**src/rtl/fetch_sequencer.sv**
```systemverilog
// Fetch/execute/memory sequencer: owns the PC and instruction register and
// walks each instruction through FETCH, EXEC and optional MEM over ihit/dhit.
module fetch_sequencer #(
    parameter logic [31:0] PC_INIT = 32'h0000_0000
) (
    input  logic        CLK,
    input  logic        nRST,
    input  logic        ihit,
    input  logic [31:0] imemload,
    input  logic        dhit,
    input  logic        halt,
    input  logic        dren,
    input  logic        dwen,
    input  logic [1:0]  branch,
    input  logic [1:0]  jump,
    input  logic        zero,
    input  logic [15:0] imm16,
    input  logic [25:0] jaddr,
    input  logic [31:0] rs_data,
    output logic [31:0] instr,
    output logic [31:0] pc,
    output logic [31:0] pc_plus4,
    output logic        imemREN,
    output logic        dmemREN,
    output logic        dmemWEN,
    output logic        wb_en,
    output logic        halted
);

    typedef enum logic [1:0] {StFetch, StExec, StMem, StHalted} state_e;

    state_e      state_q;
    logic [31:0] pc_q;
    logic [31:0] instr_q;
    logic        wb_en_q;

    logic [31:0] pc_plus4_w;
    logic [31:0] branch_off;
    logic        taken;
    logic [31:0] next_pc;

    assign pc_plus4_w = pc_q + 32'd4;
    assign branch_off = {{14{imm16[15]}}, imm16, 2'b00};
    assign taken      = ((branch == 2'b01) & zero) | ((branch == 2'b10) & ~zero);

    // Jump decode wins over any concurrent branch decode.
    always_comb begin
        next_pc = pc_plus4_w;
        if (jump == 2'b11) begin
            next_pc = {pc_plus4_w[31:28], jaddr, 2'b00};
        end else if (jump == 2'b01) begin
            next_pc = rs_data;
        end else if (taken) begin
            next_pc = pc_plus4_w + branch_off;
        end
    end

    always_ff @(posedge CLK or negedge nRST) begin
        if (!nRST) begin
            state_q <= StFetch;
            pc_q    <= PC_INIT;
            instr_q <= 32'h0;
            wb_en_q <= 1'b0;
        end else begin
            wb_en_q <= 1'b0;
            case (state_q)
                StFetch: begin
                    if (ihit) begin
                        instr_q <= imemload;
                        state_q <= StExec;
                    end
                end
                StExec: begin
                    if (halt) begin
                        state_q <= StHalted;
                    end else if (dren | dwen) begin
                        state_q <= StMem;
                    end else begin
                        pc_q    <= next_pc;
                        wb_en_q <= 1'b1;
                        state_q <= StFetch;
                    end
                end
                StMem: begin
                    if (dhit) begin
                        pc_q    <= next_pc;
                        wb_en_q <= 1'b1;
                        state_q <= StFetch;
                    end
                end
                StHalted: state_q <= StHalted;
                default:  state_q <= StFetch;
            endcase
        end
    end

    // Gating with nRST keeps the fetch request low for the whole reset window.
    assign imemREN  = nRST & (state_q == StFetch);
    assign dmemREN  = (state_q == StMem) & dren;
    assign dmemWEN  = (state_q == StMem) & dwen;
    assign halted   = (state_q == StHalted);
    assign wb_en    = wb_en_q;
    assign pc       = pc_q;
    assign pc_plus4 = pc_plus4_w;
    assign instr    = instr_q;

endmodule

```
**config.mk**
```make
export PLATFORM = asap7
export DESIGN_NAME = fetch_sequencer
export DESIGN_NICKNAME = d
export VERILOG_FILES = /design/src/rtl/fetch_sequencer.sv
export SDC_FILE = /design/constraint.sdc
export NUM_CORES = 1
export LEC_CHECK = 0
export ABC_CLOCK_PERIOD_IN_PS = 1426
export BUFFER_PORTS_ARGS = -buffer_cell BUFx3_ASAP7_75t_R
export CAP_MARGIN = 20
export CORE_ASPECT_RATIO = 2
export CORE_MARGIN = 1
export CORE_UTILIZATION = 31
export CORNER = TC
export DETAILED_ROUTE_END_ITERATION = 6
export GPL_TIMING_DRIVEN = 0
export PLACE_DENSITY = 0.52
export SYNTH_ARGS = -nofsm -noshare
export SYNTH_HDL_FRONTEND = slang
export SYNTH_SLANG_ARGS = --single-unit
```
**constraint.sdc**
```tcl
# times in ps, capacitances in fF
create_clock -name CLK -period 1426 [get_ports CLK]
set_input_delay 142.6 -clock CLK [delete_from_list [all_inputs] [get_ports CLK]]
set_output_delay 142.6 -clock CLK [all_outputs]
set_load 2 [all_outputs]
```
==> results.yml, run 1 <==
global_routing:
  grt_pass1_vias: 8792
  grt_usage_pct: 10.43
  grt_remaining_overflow: 0
  grt_first_pass_wirelength_mm: 5.352
  grt_max_degree: 69
timing:
  setup_viol: 0
  fmax_ghz: 1.593
  slew_viol_final: 0
  rsz0062_at_grt: "no"
  fin_tns_setup_ps: 0
  final_hold_viol_count: 0
  period_minus_slack_ps: 627.9
  relSlewSlack_pct: 16.36
  post-route-period-util_pct: 44.03
  finalClockSkew_ps: 5.632
  tightest_slew_ps: 267.6
synth:
  synth_area_leaders: "DFFASRHQNx1 24%, AO21x1 8.1%, XNOR2x2 7.2%"
  synth_seq_area_share_pct: 23.68
  synth_top_area_cell: "DFFASRHQNx1"
  synth-async-reset-ratio_pct: 100.0
  synth_common_cells: "104 x INVx1, 99 x AO21x1, 67 x DFFASRHQNx1"
  synth_most_common_cell: "INVx1"
  ys_ff_latch: 67
  yosys_warnings: 1
  netlist.area_leader.share_pct: 23.68
  ys_dominant_reg_cell: "DFFASRHQNx1"
  syn-cell-area_um2: 107.2
  synthCells: 884
  ys_types: 44
  avgSynthCellArea_um2: 0.1213
placed_design:
  dp_cells: 1358
  gp_congestion: 0.6159
  numPortBuffers: 214
  place_hpwl_mm: 3.104
clock_network:
  clk_pin_slew_ps: 18
  cts_tree: "built"
  clk_latency_ps: 59
  htreeDepth: 3
  ctsResizeCount: 0
  cts_sinks: 67
  cts_root_buf: "BUFx8"
  cts-buffers-inserted: 9
  cts_setup_buffers: 0
  ctsHoldBuffers: 0
  cts_buffer_depth: 2
cells_and_area:
  nets: 1295
  stdcell_count: 1374
  diodes: 0
  areaGrowthSynthToFinish_pct: 27.67
  drive_gt1_share_pct: 42.03
flow_run:
  drv_cap: 0
detailed_routing:
  post_drt_wl_per_cell_um: 2.713
  ant_nets: 0
  drt-m2-wl_mm: 1.184
  highest_layer: "M5"
  drt_first_pass_iters: 5
  wirelength_mm: 3.727
  route.m4.wl_um: 314
  avgViaCountPerCell: 6.950
  first_iter_violations: 146
  vias: 9549
  wl_m3_mm: 2.103
  route.detailed.drc: 0
setup_path:
  path_class: "flip-flop to flip-flop"
  cp_cell_sequence: "BUFx3 -> XNOR2x2 -> FAx1 -> FAx1 -> MAJx2 -> AO32x1 -> AO221x1 -> OAI21x1 -> AOI211x1 -> OAI21x1 -> AO21x1 -> XNOR2x2 -> AND5x1 -> OR4x1"
  slowest_delay_ps: 63
  path_delay_family: "compound AO/OA/AOI/OAI gates"
  cp.arrival_ps: 679
  crit_buf_inv: 1
  r2r_slack_ps: 798
  critPathMaxFanout: 10
  slowest_stage: "FAx1"
  start_kind: "flip-flop"
  crit_path_end_kind: "flip-flop"
  required_ps: 1477
floorplanning:
  placement_rows: 97
  core_area_um2: 343.7
  dieHeight_um: 28.30
  die_area_um2: 428.8
  initial_utilization_pct: 31.20
  io_pins: 219
  die_w_um: 15.15
status:
  status: "complete, no violations"
power_and_ir_drop:
  leakage_uw: 0.1006
  peakVddDrop_mv: 0.7552
  p_per_area_nw_per_um2: 4444
min_path:
  hold_class: "flip-flop to flip-flop"
power breakdown:
group	switching [µW]	internal [µW]
Clock	25.2	23.9
Combinational	227	212
Sequential	24.7	95.5
Total	277	331
worst register-to-register path: cells and delay by family (launching register included):
| kind | cells | stage delay, ps |
|---|---|---|
| AOI/OAI and AO/OA | 6 | 218 |
| adders and majority gates | 3 | 160 |
| xor gates and xnor gates | 2 | 83 |
| and+or+nand+nor | 2 | 68 |
| DFF | 1 | 61 |
| buffers and inverters | 1 | 32 |
metrics by stage:
stage	utilization, %	worst slack, ps	area, µm²	power, µW	hold slack (ps)
after floorplan	-	838.5	110.1	441.2	67.98
after global placement	39.14	764.2	134.5	561.0	73.29
after detailed placement	39.14	760.3	134.5	561.9	74.48
after CTS	39.84	797.1	136.9	612.7	74.15
after global routing	39.84	778.4	136.9	632.9	76.06
final	39.84	798.1	136.9	608.4	73.27
area by class of cell:
class,count,area [µm²]
timing repair buffer,214,18.72
clock inverter,7,0.8311
buffer,55,4.316
fill,1910,206.8
clock buffer,9,1.575
sequential,67,25.40
multi-input combinational,652,72.61
tap,194,5.657
inverter,109,4.870
tie,67,2.931
worst paths after layout:
path,to,startpoint,cells after the start
worst min register to register,pc[16],pc[16],2
worst min-delay path,pc[16],pc[16],2
min in group asynchronous,instr[12],nRST,1
worst max register to register,pc[23],pc[2],14
max in group asynchronous,pc[21],nRST,1
worst max-delay path,pc[23],pc[2],14
cells by family (layout without fill, tap and decap cells):
| group | count (synthesis) | count (layout) | share of synthesized area, % |
|---|---|---|---|
| other | 1 | 67 | 0.04079 |
| adders and majority gates | 8 | 8 | 1.115 |
| and+or+nand+nor | 309 | 309 | 27.25 |
| DFF | 67 | 67 | 23.68 |
| xor gates and xnor gates | 54 | 54 | 8.103 |
| AOI/OAI and AO/OA | 281 | 281 | 31.24 |
| buffers and inverters | 164 | 394 | 8.566 |
per-layer routing:
metal  track usage (%)  vias up
M1                   -     3621
M2               18.57     5337
M3               25.16      509
M4               3.171       82
M5               3.025        0
M6                   0        0
M7                   0        -
flip-flops by register name (all words and copies together), names as in the netlist:
| register | cells |
|---|---|
| pc | 32 |
| state_q | 2 |
| wb_en | 1 |
| instr | 32 |
layout by cell type (no fill, tap or decap), types with 13 or more instances in the layout:
| master | instances |
|---|---|
| NOR2x1 | 54 |
| TIEHIx1 | 67 |
| AND4x1 | 16 |
| NAND2x1 | 54 |
| BUFx2 | 46 |
| OR2x2 | 17 |
| AND3x1 | 32 |
| AO221x1 | 17 |
| BUFx3 | 220 |
| OA211x2 | 20 |
| AOI21x1 | 13 |
| AND2x2 | 42 |
| OR4x1 | 24 |
| OR3x1 | 39 |
| AO21x1 | 99 |
| OA21x2 | 39 |
| INVx1 | 104 |
| OAI21x1 | 23 |
| XNOR2x2 | 48 |
| DFFASRHQNx1 | 67 |
Power figures use the tool's default switching activity.
==> inputs of run 2 (changes only) <==
ABC_AREA = 1   (was not set)
ABC_CLOCK_PERIOD_IN_PS = 570   (was 1426)
PLACE_DENSITY = 0.54   (was 0.52)
clock period = 570 ps   (was 1426 ps; I/O delays follow)
==> run 2 against run 1 <==
Compared with the run above: total power grew to 2.9 times the previous value; first-iteration DRC count grew 31%; area after synthesis grew 3.6%; global-route usage shrank 0.56 points; die area grew 3.3%; largest cell class unchanged; critical endpoint is now pc[31]; sequential cell count is the same.
==> results.yml, run 2 <==
synth:
  ys_ff_latch: 67
  syn-cell-area_um2: 111.1
  netlist.area_leader.share_pct: 22.85
  synth_common_cells: "144 x INVx1, 134 x NOR2x1, 103 x NAND2x1"
  synth_seq_area_share_pct: 22.85
  synth_area_leaders: "DFFASRHQNx1 23%, NOR2x1 11%, OAI21x1 8.7%"
  ys_dominant_reg_cell: "DFFASRHQNx1"
  ys_types: 37
  synth-async-reset-ratio_pct: 100.0
  yosys_warnings: 1
  avgSynthCellArea_um2: 0.1164
  synth_top_area_cell: "DFFASRHQNx1"
  synthCells: 955
  synth_most_common_cell: "INVx1"
detailed_routing:
  first_iter_violations: 191
  post_drt_wl_per_cell_um: 2.480
  drt_first_pass_iters: 3
  route.detailed.drc: 0
  wirelength_mm: 3.591
  ant_nets: 0
  avgViaCountPerCell: 6.472
  vias: 9371
clock_network:
  cts_root_buf: "BUFx8"
  ctsResizeCount: 0
  cts_buffer_depth: 2
  clk_pin_slew_ps: 15
  ctsHoldBuffers: 0
  clk_latency_ps: 55
  htreeDepth: 3
  cts-buffers-inserted: 9
  cts_setup_buffers: 0
  cts_sinks: 67
  cts_tree: "built"
cells_and_area:
  layout_commonest_cell: "BUFx3"
  regArea_um2: 25.40
  final_cell_mix: "218 x BUFx3, 144 x INVx1, 134 x NOR2x1"
  multi_input_area_um2: 75.77
  nets: 1369
  drive_gt1_share_pct: 34.50
  diodes: 0
  areaGrowthSynthToFinish_pct: 26.83
  fillers: 1868
floorplanning:
  core_area_um2: 352.9
  initial_utilization_pct: 31.49
  io_pins: 219
  die_w_um: 15.39
  placement_rows: 98
  die_area_um2: 442.8
  dieHeight_um: 28.78
setup_path:
  crit_path_start: "pc[2]"
  critPathMaxFanout: 7
  path_class: "flip-flop to flip-flop"
  required_ps: 606
  r2r_cells: 16
  start_kind: "flip-flop"
  crit_path_end_kind: "flip-flop"
  reg2reg_from: "pc[2]"
  cp.arrival_ps: 569
global_routing:
  grt_first_pass_wirelength_mm: 5.228
  grt_pass1_vias: 8915
  grt_remaining_overflow: 0
  grt_max_degree: 69
  grt_usage_pct: 9.866
timing:
  post-route-period-util_pct: 93.55
  rsz0062_at_grt: "no"
  layout_setup_ws_ps: 36.75
  finalClockSkew_ps: 3.580
  fmax_ghz: 1.875
  period_minus_slack_ps: 533.3
  slew_viol_final: 0
  fin_tns_setup_ps: 0
  setup_viol: 0
  tightest_slew_ps: 253.7
  relSlewSlack_pct: 20.73
  fin_hold_ws_ps: 18.99
  final_hold_viol_count: 0
placed_design:
  pre_cts_ws_ps: 33.87
  place_hpwl_mm: 3.092
  numPortBuffers: 217
  gp_congestion: 0.5964
power_and_ir_drop:
  peakVddDrop_mv: 2.365
  power_frac_clock_pct: 7.2
  p_per_area_nw_per_um2: 12380
  netSwitchingPower_uw: 867.4
  internal_power_uw: 878.2
  leakage_uw: 0.09655
  p_seq_share_pct: 17.7
  power_switching_share_pct: 49.69
  combinationalPowerShare_pct: 75.1
flow_run:
  drv_cap: 0
status:
  status: "complete, no violations"
min_path:
  hold_class: "input pin to async pin"
run 2: cell count changes after synthesis, moves of 15 or more:
cell / before / now
NAND2x1: 54 / 103
INVx1: 104 / 144
XNOR2x2: 48 / 10
OA211x2: 20 / 2
AO21x1: 99 / 71
AOI21x1: 13 / 73
XOR2x2: 4 / 34
OR3x1: 39 / 2
OR4x1: 24 / 0
OAI21x1: 23 / 83
AND2x2: 42 / 27
AND4x1: 16 / 0
AND3x1: 32 / 11
NOR2x1: 54 / 134
run 2: cells by family (layout without fill, tap and decap cells):
family	count (synthesis)	in the layout	share of synthesized area, %
adder cells (fa/ha/maj)	2	2	0.3673
AO/OA/AOI/OAI	319	319	32.66
buffers and inverters	194	425	8.933
other	1	67	0.03935
flip-flops	67	67	22.85
XOR/XNOR	47	47	6.821
AND/OR/NAND/NOR	325	325	28.32
run 2: cell type report:
| class | instances | area share (%) |
|---|---|---|
| Timing Repair Buffer | 217 | 13.47 |
| Tap cell | 196 | 4.055 |
| Clock inverter | 3 | 0.1965 |
| Buffer | 43 | 2.286 |
| Clock buffer | 11 | 1.386 |
| Tie cell | 67 | 2.079 |
| Inverter | 151 | 4.758 |
| Multi-Input combinational cell | 693 | 53.75 |
| Sequential cell | 67 | 18.02 |
run 2: through the flow:
stage	util (%)	power (µW)	instance area (µm²)	cells
6_report	39.94	1746	141.0	1448
5_1_grt	39.94	1818	141.0	1448
4_1_cts	39.94	1757	141.0	1448
3_5_place_dp	39.31	1629	138.7	1434
3_3_place_gp	39.31	1626	138.7	1434
2_1_floorplan	-	1288	114.0	1021
run 2: layer usage:
| layer | wire length (µm) | track usage (%) |
|---|---|---|
| M7 | 0 | 0 |
| M3 | 2058 | 23.88 |
| M4 | 333 | 3.167 |
| M2 | 1085 | 17.66 |
| M6 | 0 | 0 |
| M5 | 113 | 2.414 |
run 2: worst max-delay path, stage by stage, from the launching register on:
cell and delay [ps]:
DFFASRHQNx1 83, NOR2x2 32, NAND2x2 37, NOR2x1 34, NAND3x1 60, OAI21x1 28
NAND2x1 36, NAND2x2 20, NAND2x1 26, NAND2x1 24, NOR2x1 22, NAND2x1 17
NOR2x1 16, NOR3x1 16, OAI21x1 25, AOI21x1 15, OAI21x1 13
run 2: worst paths after layout:
path / endpoint / slack [ps]
max in group asynchronous: instr[10] / 475
worst max-delay path: pc[31] / 37
min in group CLK: pc[1] / 20
worst min-delay path: pc[4] / 19
worst min register to register: pc[4] / 67
worst max register to register: pc[31] / 37
run 2: power by group through the flow:
| stage | Combinational (µW) | Clock (µW) | Sequential [µW] |
|---|---|---|---|
| 2_1_floorplan | 984 | 0 | 304 |
| 3_3_place_gp | 1310 | 0 | 312 |
| 3_5_place_dp | 1320 | 0 | 312 |
| 4_1_cts | 1320 | 127 | 309 |
| 5_1_grt | 1370 | 132 | 314 |
| 6_report | 1310 | 126 | 308 |
==> inputs of run 3 (changes only) <==
BUFFER_PORTS_ARGS = -buffer_cell BUFx4_ASAP7_75t_R   (was -buffer_cell BUFx3_ASAP7_75t_R)
==> run 3 against run 2 <==
Compared with the run above: die area stayed put; worst setup slack got worse by 0.84 ps; first-iteration DRC count shrank 23%; fmax shrank 0.16%; global-route usage grew 0.18 points; cell area is 2.4% higher; register-to-register slack about the same; largest cell class unchanged; highest routed layer unchanged.
==> results.yml, run 3 (synthesis gave the netlist of run 2 again) <==
clock_network:
  clk_pin_slew_ps: 16
  ctsResizeCount: 0
  clk_latency_ps: 56
  htreeDepth: 3
  cts_root_buf: "BUFx8"
  cts-buffers-inserted: 9
  cts_setup_buffers: 0
  cts_buffer_depth: 2
  cts_sinks: 67
  cts_tree: "built"
  ctsHoldBuffers: 0
setup_path:
  r2r_cells: 15
  slowest_delay_ps: 82
  cp.arrival_ps: 572
  path_delay_family: "simple AND/OR/NAND/NOR gates"
  path_class: "flip-flop to flip-flop"
  reg2reg_to: "pc[23]"
  slowest_stage: "DFFASRHQNx1"
  required_ps: 608
  crit_buf_inv: 1
  cp_cell_sequence: "NOR2x2 -> NAND2x2 -> NOR2x2 -> NOR2x1 -> NOR3x1 -> INVx1 -> NAND2x1 -> OAI21x1 -> OAI21x1 -> OAI21x1 -> NAND2x2 -> NAND2x1 -> XOR2x2 -> AOI21x1 -> OA22x2"
  crit_path_frequent_cell: "OAI21x1"
  r2r_slack_ps: 36
  critPathMaxFanout: 7
  crit_path_end_kind: "flip-flop"
  start_kind: "flip-flop"
  reg2reg_from: "pc[2]"
detailed_routing:
  vias: 9353
  post_drt_wl_per_cell_um: 2.519
  avgViaCountPerCell: 6.450
  drt-m2-wl_mm: 1.077
  drt_first_pass_iters: 4
  wl_m3_mm: 2.065
  ant_nets: 0
  first_iter_violations: 147
  route.m4.wl_um: 336
  route.detailed.drc: 0
  wirelength_mm: 3.653
cells_and_area:
  nets: 1369
  areaGrowthSynthToFinish_pct: 29.84
  fillers: 1907
  diodes: 0
  multi_input_area_um2: 75.77
  layout_commonest_cell: "BUFx4"
  drive_gt1_share_pct: 34.61
  regArea_um2: 25.40
  final_cell_mix: "218 x BUFx4, 144 x INVx1, 134 x NOR2x1"
timing:
  finalClockSkew_ps: 4.012
  fin_hold_ws_ps: 20.89
  fin_tns_setup_ps: 0
  setup_viol: 0
  fmax_ghz: 1.872
  rsz0062_at_grt: "no"
  final_hold_viol_count: 0
  post-route-period-util_pct: 93.70
  tightest_slew_ps: 209.5
  slew_viol_final: 0
  period_minus_slack_ps: 534.1
  relSlewSlack_pct: 34.53
global_routing:
  grt_first_pass_wirelength_mm: 5.301
  grt_max_degree: 69
  grt_remaining_overflow: 0
  grt_pass1_vias: 9005
  grt_usage_pct: 10.04
floorplanning:
  io_pins: 219
  die_w_um: 15.39
  placement_rows: 98
  die_area_um2: 442.8
  initial_utilization_pct: 31.49
  core_area_um2: 352.9
  dieHeight_um: 28.78
placed_design:
  gp_congestion: 0.6011
  place_hpwl_mm: 3.159
  numPortBuffers: 217
power_and_ir_drop:
  leakage_uw: 0.1006
  p_per_area_nw_per_um2: 12330
  peakVddDrop_mv: 2.692
status:
  status: "complete, no violations"
flow_run:
  drv_cap: 0
min_path:
  hold_class: "input pin to async pin"
==> run 3: final cells by class <==
| class | instances | area share (%) |
|---|---|---|
| buffer | 43 | 2.233 |
| clock buffer | 12 | 1.404 |
| clock inverter | 4 | 0.2728 |
| inverter | 151 | 4.647 |
| multi-input combinational | 693 | 52.51 |
| sequential | 67 | 17.60 |
| tap | 196 | 3.960 |
| tie | 67 | 2.031 |
| timing repair buffer | 217 | 15.35 |
==> run 3: per-layer routing <==
metal / vias up / track usage, % / part of all wire [%]
M7: - / 0 / 0
M2: 5186 / 17.15 / 29
M1: 3614 / - / -
M4: 90 / 3.558 / 9.2
M6: 0 / 0 / 0
M5: 0 / 3.514 / 4.7
M3: 463 / 23.94 / 57
==> run 3: worst max path at each step <==
| stage | cells after the start | end | slack (ps) | start |
|---|---|---|---|---|
| floorplan | 15 | pc[16] | 94 | pc[2] |
| global placement | 16 | pc[31] | 37 | pc[2] |
| detailed placement | 16 | pc[31] | 35 | pc[2] |
| CTS | 16 | pc[31] | 36 | pc[2] |
| global route | 16 | pc[31] | 18 | pc[2] |
| finish | 15 | pc[23] | 36 | pc[2] |
==> run 3: worst register-to-register path, delay by kind of cell (launching register included) <==
family                 cells  stage delay [ps]
XOR/XNOR                   1               33
AND/OR/NAND/NOR            8              248
AO/OA/AOI/OAI              5              128
buffers and inverters      1               26
flip-flops                 1               82
==> run 3: stage by stage <==
stage	cells	total power (µW)	setup WS [ps]	util, %	cell area (µm²)
finish	1450	1779	35.91	40.89	144.3
global placement	1434	1655	36.84	40.20	141.9
CTS	1450	1793	36.31	40.89	144.3
global route	1450	1852	17.60	40.89	144.3
detailed placement	1434	1658	35.00	40.20	141.9
floorplan	1021	1288	94.27	-	114.0
==> run 3: power by group <==
part | total (µW) | internal [µW] | switching (µW)
logic | 1340 | 594 | 744
registers | 309 | 245 | 63.4
clock network | 132 | 72.6 | 59.5
